<file path="src/rtl/fetch_queue.sv">
// fetch_queue: instruction fetch queue between the PC/IF stage and IF/ID.
// Issues reads to a one-cycle-latency instruction SRAM and buffers up to
// DEPTH fetched instructions with their PCs. Decode sees a valid/ready head
// entry, so decode stalls never freeze the SRAM request path. A redirect
// flushes the queue and restarts fetch. A misaligned fetch address becomes
// an AdEL entry and halts fetch until the next redirect.
//
// Ports:
//   clk             system clock, rising edge
//   reset           asynchronous active-low reset
//   redirect        flush queue, restart fetch at redirect_pc
//   redirect_pc     new fetch address, sampled while redirect=1
//   inst_sram_en    SRAM read request this cycle
//   inst_sram_addr  SRAM read address
//   inst_sram_rdata SRAM read data, valid the cycle after the request
//   out_valid       head entry valid
//   out_ready       decode accepts the head entry
//   out_inst        head instruction (0 for an AdEL entry)
//   out_pc          head PC
//   out_adel        head entry is an instruction-fetch address error
//   count           current occupancy
module fetch_queue #(
    parameter int                DEPTH    = 4,
    parameter int                ADDR_W   = 32,
    parameter int                DATA_W   = 32,
    parameter logic [ADDR_W-1:0] RESET_PC = ADDR_W'(32'hBFC00000)
) (
    input  logic                     clk,
    input  logic                     reset,
    input  logic                     redirect,
    input  logic [ADDR_W-1:0]        redirect_pc,
    output logic                     inst_sram_en,
    output logic [ADDR_W-1:0]        inst_sram_addr,
    input  logic [DATA_W-1:0]        inst_sram_rdata,
    output logic                     out_valid,
    input  logic                     out_ready,
    output logic [DATA_W-1:0]        out_inst,
    output logic [ADDR_W-1:0]        out_pc,
    output logic                     out_adel,
    output logic [$clog2(DEPTH):0]   count
);

    localparam int              PW      = $clog2(DEPTH);
    localparam int              CW      = PW + 1;
    localparam logic [CW:0]     DEPTH_C = (CW+1)'(DEPTH);

    logic [DATA_W-1:0] mem_inst [DEPTH];
    logic [ADDR_W-1:0] mem_pc   [DEPTH];
    logic [DEPTH-1:0]  mem_adel;

    logic [PW-1:0]     wr_ptr, rd_ptr, wr_idx;
    logic [ADDR_W-1:0] fetch_pc, inflight_pc, req_pc;
    logic              inflight, halted;

    logic              aligned, credit_ok, can_fetch, issue;
    logic              resp_push, adel_push, push, pop;
    logic [DATA_W-1:0] push_inst;
    logic [ADDR_W-1:0] push_pc;

    always_comb begin
        req_pc    = redirect ? redirect_pc : fetch_pc;
        aligned   = (req_pc[1:0] == 2'b00);
        // Entries already queued plus the one still in flight must fit;
        // a pop this cycle is not credited back until it has happened.
        credit_ok = ({1'b0, count} + (CW+1)'(inflight)) < DEPTH_C;
        can_fetch = reset & (redirect | ~halted) & (redirect | credit_ok);
        issue     = can_fetch & aligned;
        // A response arriving under a redirect belongs to the old path.
        resp_push = inflight & ~redirect;
        // The response takes the write slot; an AdEL push retries next cycle.
        adel_push = can_fetch & ~aligned & ~resp_push;
        push      = resp_push | adel_push;
        pop       = out_valid & out_ready;
        push_inst = resp_push ? inst_sram_rdata : '0;
        push_pc   = resp_push ? inflight_pc : req_pc;
        // A redirect flushes the queue, so its own push lands in slot 0.
        wr_idx    = redirect ? '0 : wr_ptr;
    end

    assign inst_sram_en   = issue;
    assign inst_sram_addr = req_pc;
    assign out_valid      = (count != '0);
    assign out_inst       = mem_inst[rd_ptr];
    assign out_pc         = mem_pc[rd_ptr];
    assign out_adel       = mem_adel[rd_ptr] & out_valid;

    always_ff @(posedge clk or negedge reset) begin
        if (!reset) begin
            fetch_pc    <= RESET_PC;
            inflight    <= 1'b0;
            inflight_pc <= '0;
            halted      <= 1'b0;
            wr_ptr      <= '0;
            rd_ptr      <= '0;
            count       <= '0;
            mem_adel    <= '0;
            for (int i = 0; i < DEPTH; i++) begin
                mem_inst[i] <= '0;
                mem_pc[i]   <= '0;
            end
        end else begin
            inflight <= issue;
            if (issue) begin
                inflight_pc <= req_pc;
                fetch_pc    <= req_pc + ADDR_W'(4);
            end
            if (push) begin
                mem_inst[wr_idx] <= push_inst;
                mem_pc[wr_idx]   <= push_pc;
                mem_adel[wr_idx] <= ~resp_push;
            end
            if (redirect) begin
                rd_ptr <= '0;
                wr_ptr <= PW'(adel_push);
                count  <= CW'(adel_push);
                halted <= adel_push;
            end else begin
                if (push) wr_ptr <= wr_ptr + PW'(1);
                if (pop)  rd_ptr <= rd_ptr + PW'(1);
                count <= count + CW'(push) - CW'(pop);
                if (adel_push) halted <= 1'b1;
            end
        end
    end

    // The credit rule must make a push into a full queue impossible.
    a_no_overflow: assert property (@(posedge clk) disable iff (!reset)
        !(push && !redirect && count == CW'(DEPTH)));

endmodule

</file>
<file path="config.mk">
export PLATFORM = asap7
export DESIGN_NAME = fetch_queue
export DESIGN_NICKNAME = d
export VERILOG_FILES = /design/src/rtl/fetch_queue.sv
export SDC_FILE = /design/constraint.sdc
export NUM_CORES = 1
export LEC_CHECK = 0
export ABC_AREA = 1
export BUFFER_PORTS_ARGS = -buffer_cell BUFx3_ASAP7_75t_R
export CAP_MARGIN = 20
export CORE_MARGIN = 1
export CORE_UTILIZATION = 40
export CORNER = BC
export DETAILED_ROUTE_END_ITERATION = 16
export GPL_ROUTABILITY_DRIVEN = 1
export MAX_ROUTING_LAYER = M5
export PLACE_DENSITY_LB_ADDON = 0.05
export SYNTH_ARGS = -nofsm -noshare
export SYNTH_HDL_FRONTEND = slang
export SYNTH_SLANG_ARGS = --single-unit
</file>
<file path="constraint.sdc">
# times in ps, capacitances in fF
create_clock -name clk -period 610 [get_ports clk]
set_input_delay 91.5 -clock clk [delete_from_list [all_inputs] [get_ports clk]]
set_output_delay 91.5 -clock clk [all_outputs]
set_load 1 [all_outputs]
</file>
[Yosys cells after proc, flatten, opt, wreduce, memory -nomap -nowiden]
Cells that the tools add are included.
Operators by class
  multiplexer cells: 26
  $add $sub $neg: 6
  bitwise operators: 17
  reduce and logical (&&, ||, !) cells: 7
  order comparisons: 7
Operator list (number)
  bitwise mux 128 bit: 2
  2-to-1 mux 32 bit: 8
  binary-select mux 32 bit (select 2 bit): 2
  demux 32 bit (select 2 bit): 1
  adder 32 x 3 -> 32 bit (second input constant): 1
  2-to-1 mux 2 bit: 5
  AND 1 bit: 8
  >= comparator 3 bit (second input constant): 2
  < comparator 2 x 3 -> 1 bit (second input constant): 2
  inverter 2 -> 3 bit: 2
  nonzero test 2 bit: 3
  adder 2 x 1 -> 2 bit (second input constant): 2
  adder 3 x 1 -> 4 bit: 1
  bitwise mux 4 bit: 1
  < comparator 4 x 3 -> 1 bit (second input constant): 1
  2-to-1 mux 1 bit: 4
  inverter 1 bit: 4
  adder 3 x 1 -> 3 bit: 1
  < comparator 3 x 1 -> 1 bit (second input constant): 1
  2-to-1 mux 3 bit: 1
  bitwise OR 1 bit: 3
  nonzero test 3 bit: 1
  subtractor 3 x 1 -> 3 bit: 1
  binary-select mux 1 bit (select 2 bit): 1
  4 further kinds: 5
Storage, ports and cells
  register bits after elaboration: 333
  output and inout port bits: 102

[Longest topological paths before layout]
Gate-level depths: netlist (run 1).
  word-level depth: 10
  depth in mapped cells: 13
  depth with buffers taken out: 11

[Least setup slack after synthesis (run 1)]
No wires, ideal clock.
  path type: input-to-output
  start point: input redirect
  end point: output inst_sram_en
  required time: 518.5 ps
  slack: 278.8 ps
  buffers on the path: 3
  arrival time: 239.7 ps
  stages: 8
  path through: BUFx12f > NAND2x1 > OA21x2 > AND2x2 > INVx1 > NOR2x2 > BUFx2 > BUFx2
Between the ends
  cells in the longest elaborated chain, start to end: 4
  elaborated cells between the ends (all ways): 7
  classes of those cells: mux (1); bitwise (5); reduce/logical (1)
RTL lines
  from (decl): line 30  | input logic redirect,
  bitwise OR 1 bit: line 66  | can_fetch = reset & (redirect | ~halted) & (redirect | credit_ok);
  AND 1 bit (2 in a row): line 66
  AND 1 bit (*): line 67  | issue = can_fetch & aligned;
  to (decl): line 32  | output logic inst_sram_en,
Mark *: on every way between the ends. The rest lies on a longest branch, timed or not.

[Worst setup path in the final report (run 1)]
  start point: register rd_ptr[0]
  end point: output out_inst[5]
Between the ends
  cells in the longest elaborated chain, start to end: 4
RTL lines
  from (decl): line 51  | logic [PW-1:0] wr_ptr, rd_ptr, wr_idx;
  from (signal assigned): line 119  | if (pop) rd_ptr <= rd_ptr + PW'(1);
  inverter 2 -> 3 bit (not written as such): line 83  | assign out_inst = mem_inst[rd_ptr];
  binary-select mux 32 bit (select 2 bit): line 83
  2-to-1 mux 32 bit (not written as such) (2 in a row): line 83
  to (decl): line 37  | output logic [DATA_W-1:0] out_inst,
No other way between the ends. The select of a mux whose other input is x is not followed.

==> results of run 1 <==
## cell usage in the layout (no fill, tap or decap), types with 17 or more instances in the layout
cell type      n
AO21x1       608
DFFASRHQNx1  331
TIEHIx1      331
NOR2x1       232
BUFx3        179
INVx1        170
AND3x1       140
NAND2x1      107
OAI21x1       27
AND2x2        24
AOI21x1       20
BUFx16f       17
## worst paths after layout
check | startpoint | slack (ps) | end | depth (start not counted)
max in group asynchronous | reset | 419 | inflight_pc[4] | 3
min in group clk | mem_adel[2] | 40 | mem_adel[2] | 1
max reg2reg | count[2] | 266 | mem_inst[44] | 7
min reg2reg | mem_adel[2] | 40 | mem_adel[2] | 1
max | rd_ptr[0] | 198 | out_inst[5] | 7
min | reset | 17 | mem_inst[42] | 1
## through the flow
step	utilization, %	instance area [sq um]
2_1_floorplan	-	272
3_3_place_gp	44.7	284
3_5_place_dp	44.7	285
4_1_cts	46.0	292
5_1_grt	46.0	292
6_report	46.0	292
## cells in the mapped netlist, drive strengths merged (2+ instances only)
library cell,number,area share (%)
XOR2,12,0.76
DFFASRHQN,331,49
NAND2,116,4.1
OAI22,5,0.28
NOR3,3,0.29
AND4,2,0.079
NOR2,237,8.1
AND2,28,1.0
INV,176,3.0
BUF,148,4.6
OAI21,27,1.2
AO22,2,0.10
AND3,140,4.7
OR2,2,0.068
AOI21,20,0.90
OA21,16,0.63
AO21,609,21
NAND3,5,0.36
XNOR2,2,0.12
## layout make-up
class                           instances  share of cell area [%]
Clock buffer                           31                    2.63
Clock inverter                          1                  0.0249
Inverter                              176                    2.67
Multi-Input combinational cell       1228                    38.6
Sequential cell                       331                    42.9
Tap cell                              233                    2.32
Tie cell                              331                    4.95
Timing Repair Buffer                  189                    5.92
## report_power, final
| group | total, W | switching (W) | internal, W |
|---|---|---|---|
| Combinational | 0.00137 | 0.000654 | 0.000713 |
| Sequential | 0.00126 | 0.000196 | 0.00106 |
| Clock | 0.000639 | 0.000290 | 0.000350 |
## registers in the layout, indices dropped and copies added, names as in the netlist
name         cells
fetch_pc        32
mem_adel         4
count            3
halted           1
wr_ptr           2
mem_inst       128
mem_pc         128
inflight         1
inflight_pc     30
rd_ptr           2
## cells by family after synthesis
logic type                 after synthesis  share of synthesized area (%)
AOI/OAI and AO/OA                      680                           23.9
and+or+nand+nor                        533                           18.9
other                                    1                         0.0170
buffers and inverters                  324                           7.63
xor gates and xnor gates                14                          0.882
DFF                                    331                           48.7
adders and majority gates                1                         0.0792
## critical path, stage by stage (launching register included)
cell and delay, ps:
DFFASRHQNx1 51, INVx3 35, BUFx16f 35, BUFx3 41, AO21x1 24, AO21x1 17
NAND2x1 11, BUFx3 14
## layer usage
layer	up-vias	wire length (um)	share of wire (%)	GRT usage, %
M1	6621	-	-	-
M2	10500	2610	43	24.5
M3	853	2890	48	18.7
M4	112	435	7.2	1.70
M5	0	104	1.7	1.27
M6	0	0	0	-
M7	-	0	0	-
==> run summary, run 1 <==
Die height = 27.4 um
Detail Route Antenna Nets = 0
Antenna cells = 0
Post-cts resize count = 0
Setup TNS = 0 ps
Worst vdd ir = 3.91 mV
Arr. time, crit path = 320 ps
Placed Cells = 2488
HP Class = in -> async
Area growth from synthesis to layout = 13.4%
Full die area = 750 sq um
First-pass GRT wire length = 9280 um
Register area share after synthesis = 48.7%
Synthesis-stage register bit count = 331
Max-cap check violation count = 0
Slew headroom = 2.10%
FF/Latch Area = 125 sq um
Share of cells above drive strength 1 = 13.2%
Final Max Tran Viols = 0
Root Buffer = BUFx8
Tmin final = 412 ps
Core area = 636 sq um
Worst setup EP type = output port
Crit-path max FO = 64
GP Congestion = 0.597
I/O pins = 170
DP HPWL = 3680 um
CTS tree = done
Worst setup margin = 198 ps
Post-synthesis cell count = 1884
RSZ-0062 raised after global routing = false
Status = completed
Pleak = 139 nW
Overall Global Routing Usage = 12.3%
Final Skew = 10.7 ps
DR pass1 iterations = 4
CTS H-tree depth = 1
Starting DRT DRC Count = 451
DP Worst Slack = 146 ps
Worst Tran Pin Value = 313 ps
Drt wl/cell = 2.40 um
Initial core utilization = 40.5%
Fill count = 3422
Longest Clk Path Bufs = 3
Syn Area/Cell = 0.137 sq um
Max Fclk = 2.43 GHz
Port bufs = 169
Inserted Clock Buffers = 19
CTS Hold Buffers Added = 0
GRT Residual Overflow = 0
Largest net degree at the start of global routing = 134
Cell row count = 93
CTS clk-pin slew, worst paths = 15 ps
Worst-Skew Late Latency = 71 ps
Fin nets = 2345
Final worst-path cycle share = 67.5%
Via density = 7.16
Vias in the first global route = 16400
CP Launch Type = flip-flop
Netlist Area Pre-Place = 258 sq um
Die Span X = 27.4 um
Worst EP required = 519 ps
Routed wire length = 6040 um
Ys flop type = DFFASRHQNx1
YS warnings = 1
Critical setup path kind = reg -> out
Hold slack final = 17.3 ps
Ys async rst share = 100%
Tot Pwr = 0.00327 W
Final Setup Violations = 0
Pwr/cell area = 11200 nW/um^2
Hold Fails Final Rpt = 0
Vias = 18000
Sinks on the clock net = 331
Multi-input combinational cell area = 113 sq um
Cell variety after synth = 34
Non-filler cells, final = 2520
Post-CTS Repair Setup Buffers = 0
Drc violations = 0
(Power assumes the default switching activity.)
==> run 2, diff against run 1 <==
Clock period 610 ps to 365 ps, I/O delays scaled along.
==> run 2 against run 1 <==
Worst setup slack worse by 170 ps. Global-route usage about the same. Sequential share of layout area down 0.36 points. Routed wire length down 0.60%. Die area unchanged. Critical path depth down 2. Clock-buffer cell count unchanged. Combinational power up 66%. Sequential cell count unchanged. First-iteration DRC count down 4.0%. Final cell count up 0.67%. Final area up 0.84%.
==> run summary, run 2 (synthesis results as in run 1) <==
Crit-path max FO = 130
Fill count = 3445
Full die area = 750 sq um
Post-CTS Repair Setup Buffers = 0
Vias = 17800
Root Buffer = BUFx8
Worst Hold End = mem_inst[28]
CTS H-tree depth = 1
Top routing layer in use = M5
Via density = 7.02
DP HPWL = 3690 um
CP Buf/Inv Count = 2
Cell family with most CP delay = buffers and inverters
Drt wl/cell = 2.37 um
Longest Clk Path Bufs = 3
Flop-to-flop setup slack = 69 ps
Pwr/cell area = 18600 nW/um^2
Worst Tran Pin Value = 284 ps
Detail Route Antenna Nets = 0
Final Setup Violations = 0
I/O pins = 170
Reg-to-Reg Start = count[0]
HP Start = inst_sram_rdata[28]
Hold slack final = 4.61 ps
Drc violations = 0
R2R cell count = 7
Post-cts resize count = 0
CTS clk-pin slew, worst paths = 18 ps
Placed Area = 286 sq um
Tmin final = 341 ps
RSZ-0062 raised after global routing = false
Sinks on the clock net = 331
Initial core utilization = 40.5%
Most frequent CP cell = AO21x1
Slowest cell on crit path = DFFASRHQNx1
Antenna cells = 0
Die height = 27.4 um
HP Class = in -> reg
Clock group share of total power = 20.1%
Commonest non-fill, non-tap cell in the layout = AO21x1
WL M2 = 2580 um
CP max stage delay = 51 ps
Setup TNS = 0 ps
Pleak = 141 nW
Worst Hold Path Cells = 3
Max Fclk = 2.94 GHz
Share of cells above drive strength 1 = 13.9%
GP Congestion = 0.588
Worst setup EP type = output port
Worst EP required = 310 ps
Comb pwr share = 41.5%
Final Max Tran Viols = 0
Cell row count = 93
Worst vdd ir = 5.19 mV
Status = completed
Fin nets = 2360
CTS tree = done
Overall Global Routing Usage = 12.3%
Fin util = 46.3%
Max-cap check violation count = 0
Critical path depth = 5
Inserted Clock Buffers = 20
Flop pwr share = 38.4%
Area growth from synthesis to layout = 14.3%
Critical setup path kind = reg -> out
Switching power = 0.00192 W
Int Pwr = 0.00356 W
First-pass GRT wire length = 9260 um
Worst-Skew Late Latency = 70 ps
Switch share = 35.0%
Arr. time, crit path = 286 ps
Port bufs = 169
Final Skew = 8.06 ps
DR pass1 iterations = 4
Vias in the first global route = 16200
FF-to-FF End = mem_inst[42]
Non-filler cells, final = 2537
Top flop regs = mem_inst: 128 flops, mem_pc: 128 flops, fetch_pc: 32 flops
Routed wire length = 6010 um
Placed Cells = 2501
Leading cell types in the layout, fill and taps excluded = AO21x1 (608), DFFASRHQNx1 (331), TIEHIx1 (331), NOR2x1 (232), BUFx3 (183)
CP Launch Type = flip-flop
Starting DRT DRC Count = 433
Largest net degree at the start of global routing = 134
Routed wl M3 = 2890 um
M4 wire len = 430 um
Hold Fails Final Rpt = 0
Crit path cell chain = BUFx6f > AO21x1 > AO21x1 > NAND2x1 > BUFx3
Die Span X = 27.4 um
Fin area = 295 sq um
Core area = 636 sq um
Final worst-path cycle share = 93.3%
GRT Residual Overflow = 0
Slew headroom = 11.2%
run 2: cell count changes in the layout (fill, tap and decap cells not counted), sizes merged:
cell,previous run,this run
INV,177,179
BUF,220,234
CKINVDC,0,1
run 2: what timing repair did:
action | 4_1_cts | 5_1_grt
endpoints found under the setup margin | 0 | 0
endpoints found under the hold margin | 2 | 0
hold buffers | 1 | 0
run 2: tightest hold or removal path, cell delays in order:
cell,delay [ps]
BUFx3,12
AND3x1,12
AO21x1,12
run 2: cell type report:
| class | instances | area (sq um) | share of cell area [%] |
|---|---|---|---|
| multi-input cells | 1228 | 113 | 38.2 |
| clock inverters | 4 | 0.539 | 0.183 |
| well taps | 233 | 6.79 | 2.31 |
| inverters | 176 | 7.80 | 2.65 |
| repair buffers | 203 | 19.1 | 6.49 |
| clock buffers | 31 | 7.81 | 2.65 |
| tie cells | 331 | 14.5 | 4.91 |
| flip-flops and latches | 331 | 125 | 42.6 |
run 2: metal layers:
metal	global-route usage (%)	vias up
M1	-	6654
M2	24.4	10200
M3	18.8	842
M4	1.56	115
M5	1.33	0
M6	-	0
M7	-	-
run 2: metrics by stage:
step                power, W  setup WS [ps]
floorplan            0.00384           86.7
global placement     0.00442           50.9
detailed placement   0.00442           45.0
CTS                  0.00553           25.7
global route         0.00569           12.3
finish               0.00549           24.3
run 2: worst max path at each step:
stage | start | end | slack, ps
after global placement | redirect | fetch_pc[25] | 51
after CTS | rd_ptr[0] | out_pc[20] | 26
after global routing | rd_ptr[0] | out_inst[29] | 12
after floorplan | redirect | count[2] | 87
final | rd_ptr[0] | out_inst[20] | 24
after detailed placement | redirect | mem_inst[62] | 45
run 2: power groups by stage:
stage               Sequential [W]  Combinational, W  Clock, W
floorplan                  0.00209           0.00174         0
global placement           0.00213           0.00229         0
detailed placement         0.00213           0.00229         0
CTS                        0.00211           0.00230   0.00112
global route               0.00213           0.00240   0.00116
finish                     0.00210           0.00228   0.00110
==> run 3, diff against run 2 <==
Settings changed: BUFFER_PORTS_ARGS -buffer_cell BUFx3_ASAP7_75t_R to -buffer_cell BUFx2_ASAP7_75t_R, SETUP_SLACK_MARGIN from default to 40.0.
==> run 3 against run 2 <==
Largest cell class unchanged. Maximum frequency decreased by 6.3%. Via count increased by 1.6%. Critical endpoint is now out_inst[28]. Clock skew increased by 0.86 ps. Power decreased by 3.0%. Sequential cell count unchanged. Utilization decreased by 0.41 points. Critical path type unchanged.
==> run summary, run 3 (synthesis results as in run 1) <==
Critical setup path kind = reg -> out
Worst vdd ir = 5.33 mV
Commonest non-fill, non-tap cell in the layout = AO21x1
CP Launch Type = flip-flop
Overall Global Routing Usage = 12.5%
Antenna cells = 0
Die height = 27.4 um
HP Start = inst_sram_rdata[2]
Slew headroom = 1.02%
Arr. time, crit path = 309 ps
Worst Tran Pin Value = 317 ps
Max Fclk = 2.75 GHz
CP max stage delay = 64 ps
Starting DRT DRC Count = 456
Detail Route Antenna Nets = 0
Top flop regs = mem_inst: 128 flops, mem_pc: 128 flops, fetch_pc: 32 flops
CTS clk-pin slew, worst paths = 16 ps
Pleak = 138 nW
Hold slack final = 8.83 ps
Drc violations = 0
Full die area = 750 sq um
HP Class = in -> reg
Worst Hold End = mem_inst[2]
Slowest cell on crit path = DFFASRHQNx1
Crit-path max FO = 65
Pwr/cell area = 18200 nW/um^2
Tmin final = 364 ps
Vias = 18100
First-pass GRT wire length = 9410 um
Worst EP required = 310 ps
Max-cap check violation count = 0
Port bufs = 169
Final Setup Violations = 0
Placed Area = 284 sq um
Tot Pwr = 0.00532 W
Share of cells above drive strength 1 = 14.1%
CTS tree = done
Longest Clk Path Bufs = 3
Cell row count = 93
GRT Residual Overflow = 0
Status = completed
Fin nets = 2370
Hold Fails Final Rpt = 0
Reg-to-Reg Start = count[0]
Root Buffer = BUFx8
Crit path cell chain = BUFx24 > AO21x1 > AO21x1 > NAND2x1 > BUFx2
I/O pins = 170
DP HPWL = 3690 um
Die Span X = 27.4 um
Final Max Tran Viols = 0
Initial core utilization = 40.5%
RSZ-0062 raised after global routing = true
Worst Hold Path Cells = 3
Worst-Skew Late Latency = 71 ps
Largest net degree at the start of global routing = 134
R2R cell count = 7
Worst setup EP type = output port
Final Skew = 8.92 ps
Drt wl/cell = 2.44 um
Final worst-path cycle share = 99.6%
Fin area = 292 sq um
Core area = 636 sq um
Inserted Clock Buffers = 19
FF-to-FF End = mem_inst[50]
CTS H-tree depth = 1
Routed wire length = 6200 um
Vias in the first global route = 16400
GP Congestion = 0.578
Cell family with most CP delay = flip-flops
CP Buf/Inv Count = 2
Most frequent CP cell = AO21x1
Area growth from synthesis to layout = 13.3%
Sinks on the clock net = 331
Leading cell types in the layout, fill and taps excluded = AO21x1 (608), DFFASRHQNx1 (331), TIEHIx1 (331), NOR2x1 (232), BUFx2 (172)
Via density = 7.13
Flop-to-flop setup slack = 77 ps
DR pass1 iterations = 4
run 3: changes by cell type in the layout (fill, tap and decap cells not counted), moves of 2 or more:
cell    before  now
INVx3        4    1
BUFx6f      18   16
BUFx2        5  172
BUFx12       3    1
BUFx3      183   23
run 3: worst max path at each step:
stage | from | to | slack, ps | cells after the start
detailed placement | redirect | mem_inst[72] | 38 | 9
global placement | redirect | mem_inst[73] | 39 | 9
finish | rd_ptr[0] | out_inst[28] | 1 | 5
CTS | rd_ptr[0] | out_pc[18] | 40 | 6
global route | rd_ptr[0] | out_inst[28] | -4 | 5
floorplan | redirect | count[2] | 87 | 10
run 3: per-stage QoR:
stage | util [%] | worst slack, ps | TNS, ps | instances
2_1_floorplan | - | 86.7 | 0 | 2214
3_3_place_gp | 44.7 | 39.3 | 0 | 2506
3_5_place_dp | 44.7 | 38.0 | 0 | 2506
4_1_cts | 45.8 | 40.3 | 0 | 2536
5_1_grt | 45.9 | -3.74 | -8.22 | 2542
6_report | 45.9 | 1.43 | 0 | 2542
run 3: power by group:
part / internal (W) / switching, W / total [W]
Sequential: 0.00178 / 0.000329 / 0.00211
Combinational: 0.00112 / 0.00109 / 0.00222
Clock: 0.000511 / 0.000487 / 0.000998
Total: 0.00341 / 0.00191 / 0.00532
run 3: worst min-delay path: stages:
cell and delay, ps:
BUFx2 14, AND3x1 12, AO21x1 12
run 3: final cells by class:
class / count / area, sq um
inverter: 176 / 7.83
timing repair buffer: 213 / 17.8
timing repair inverter: 1 / 0.0583
clock inverter: 3 / 0.306
clock buffer: 26 / 6.63
multi-input combinational: 1228 / 113
tap: 233 / 6.79
tie: 331 / 14.5
fill: 3434 / 344
sequential: 331 / 125
run 3: what timing repair did:
action	in CTS	in global routing
setup buffers	0	4
hold buffers	1	0
gates resized for setup	4	7
hold endpoints to repair	2	0
gates cloned	0	2
pin swaps	0	1
setup endpoints to repair	37	65
run 3: metal layers:
metal | part of all wire [%] | GRT usage, % | routed length, um | up-vias
M2 | 43 | 24.4 | 2690 | 10500
M5 | 1.6 | 1.23 | 100 | 0
M6 | 0 | - | 0 | 0
M1 | - | - | - | 6668
M7 | 0 | - | 0 | -
M4 | 6.7 | 1.64 | 417 | 104
M3 | 48 | 19.7 | 2990 | 811
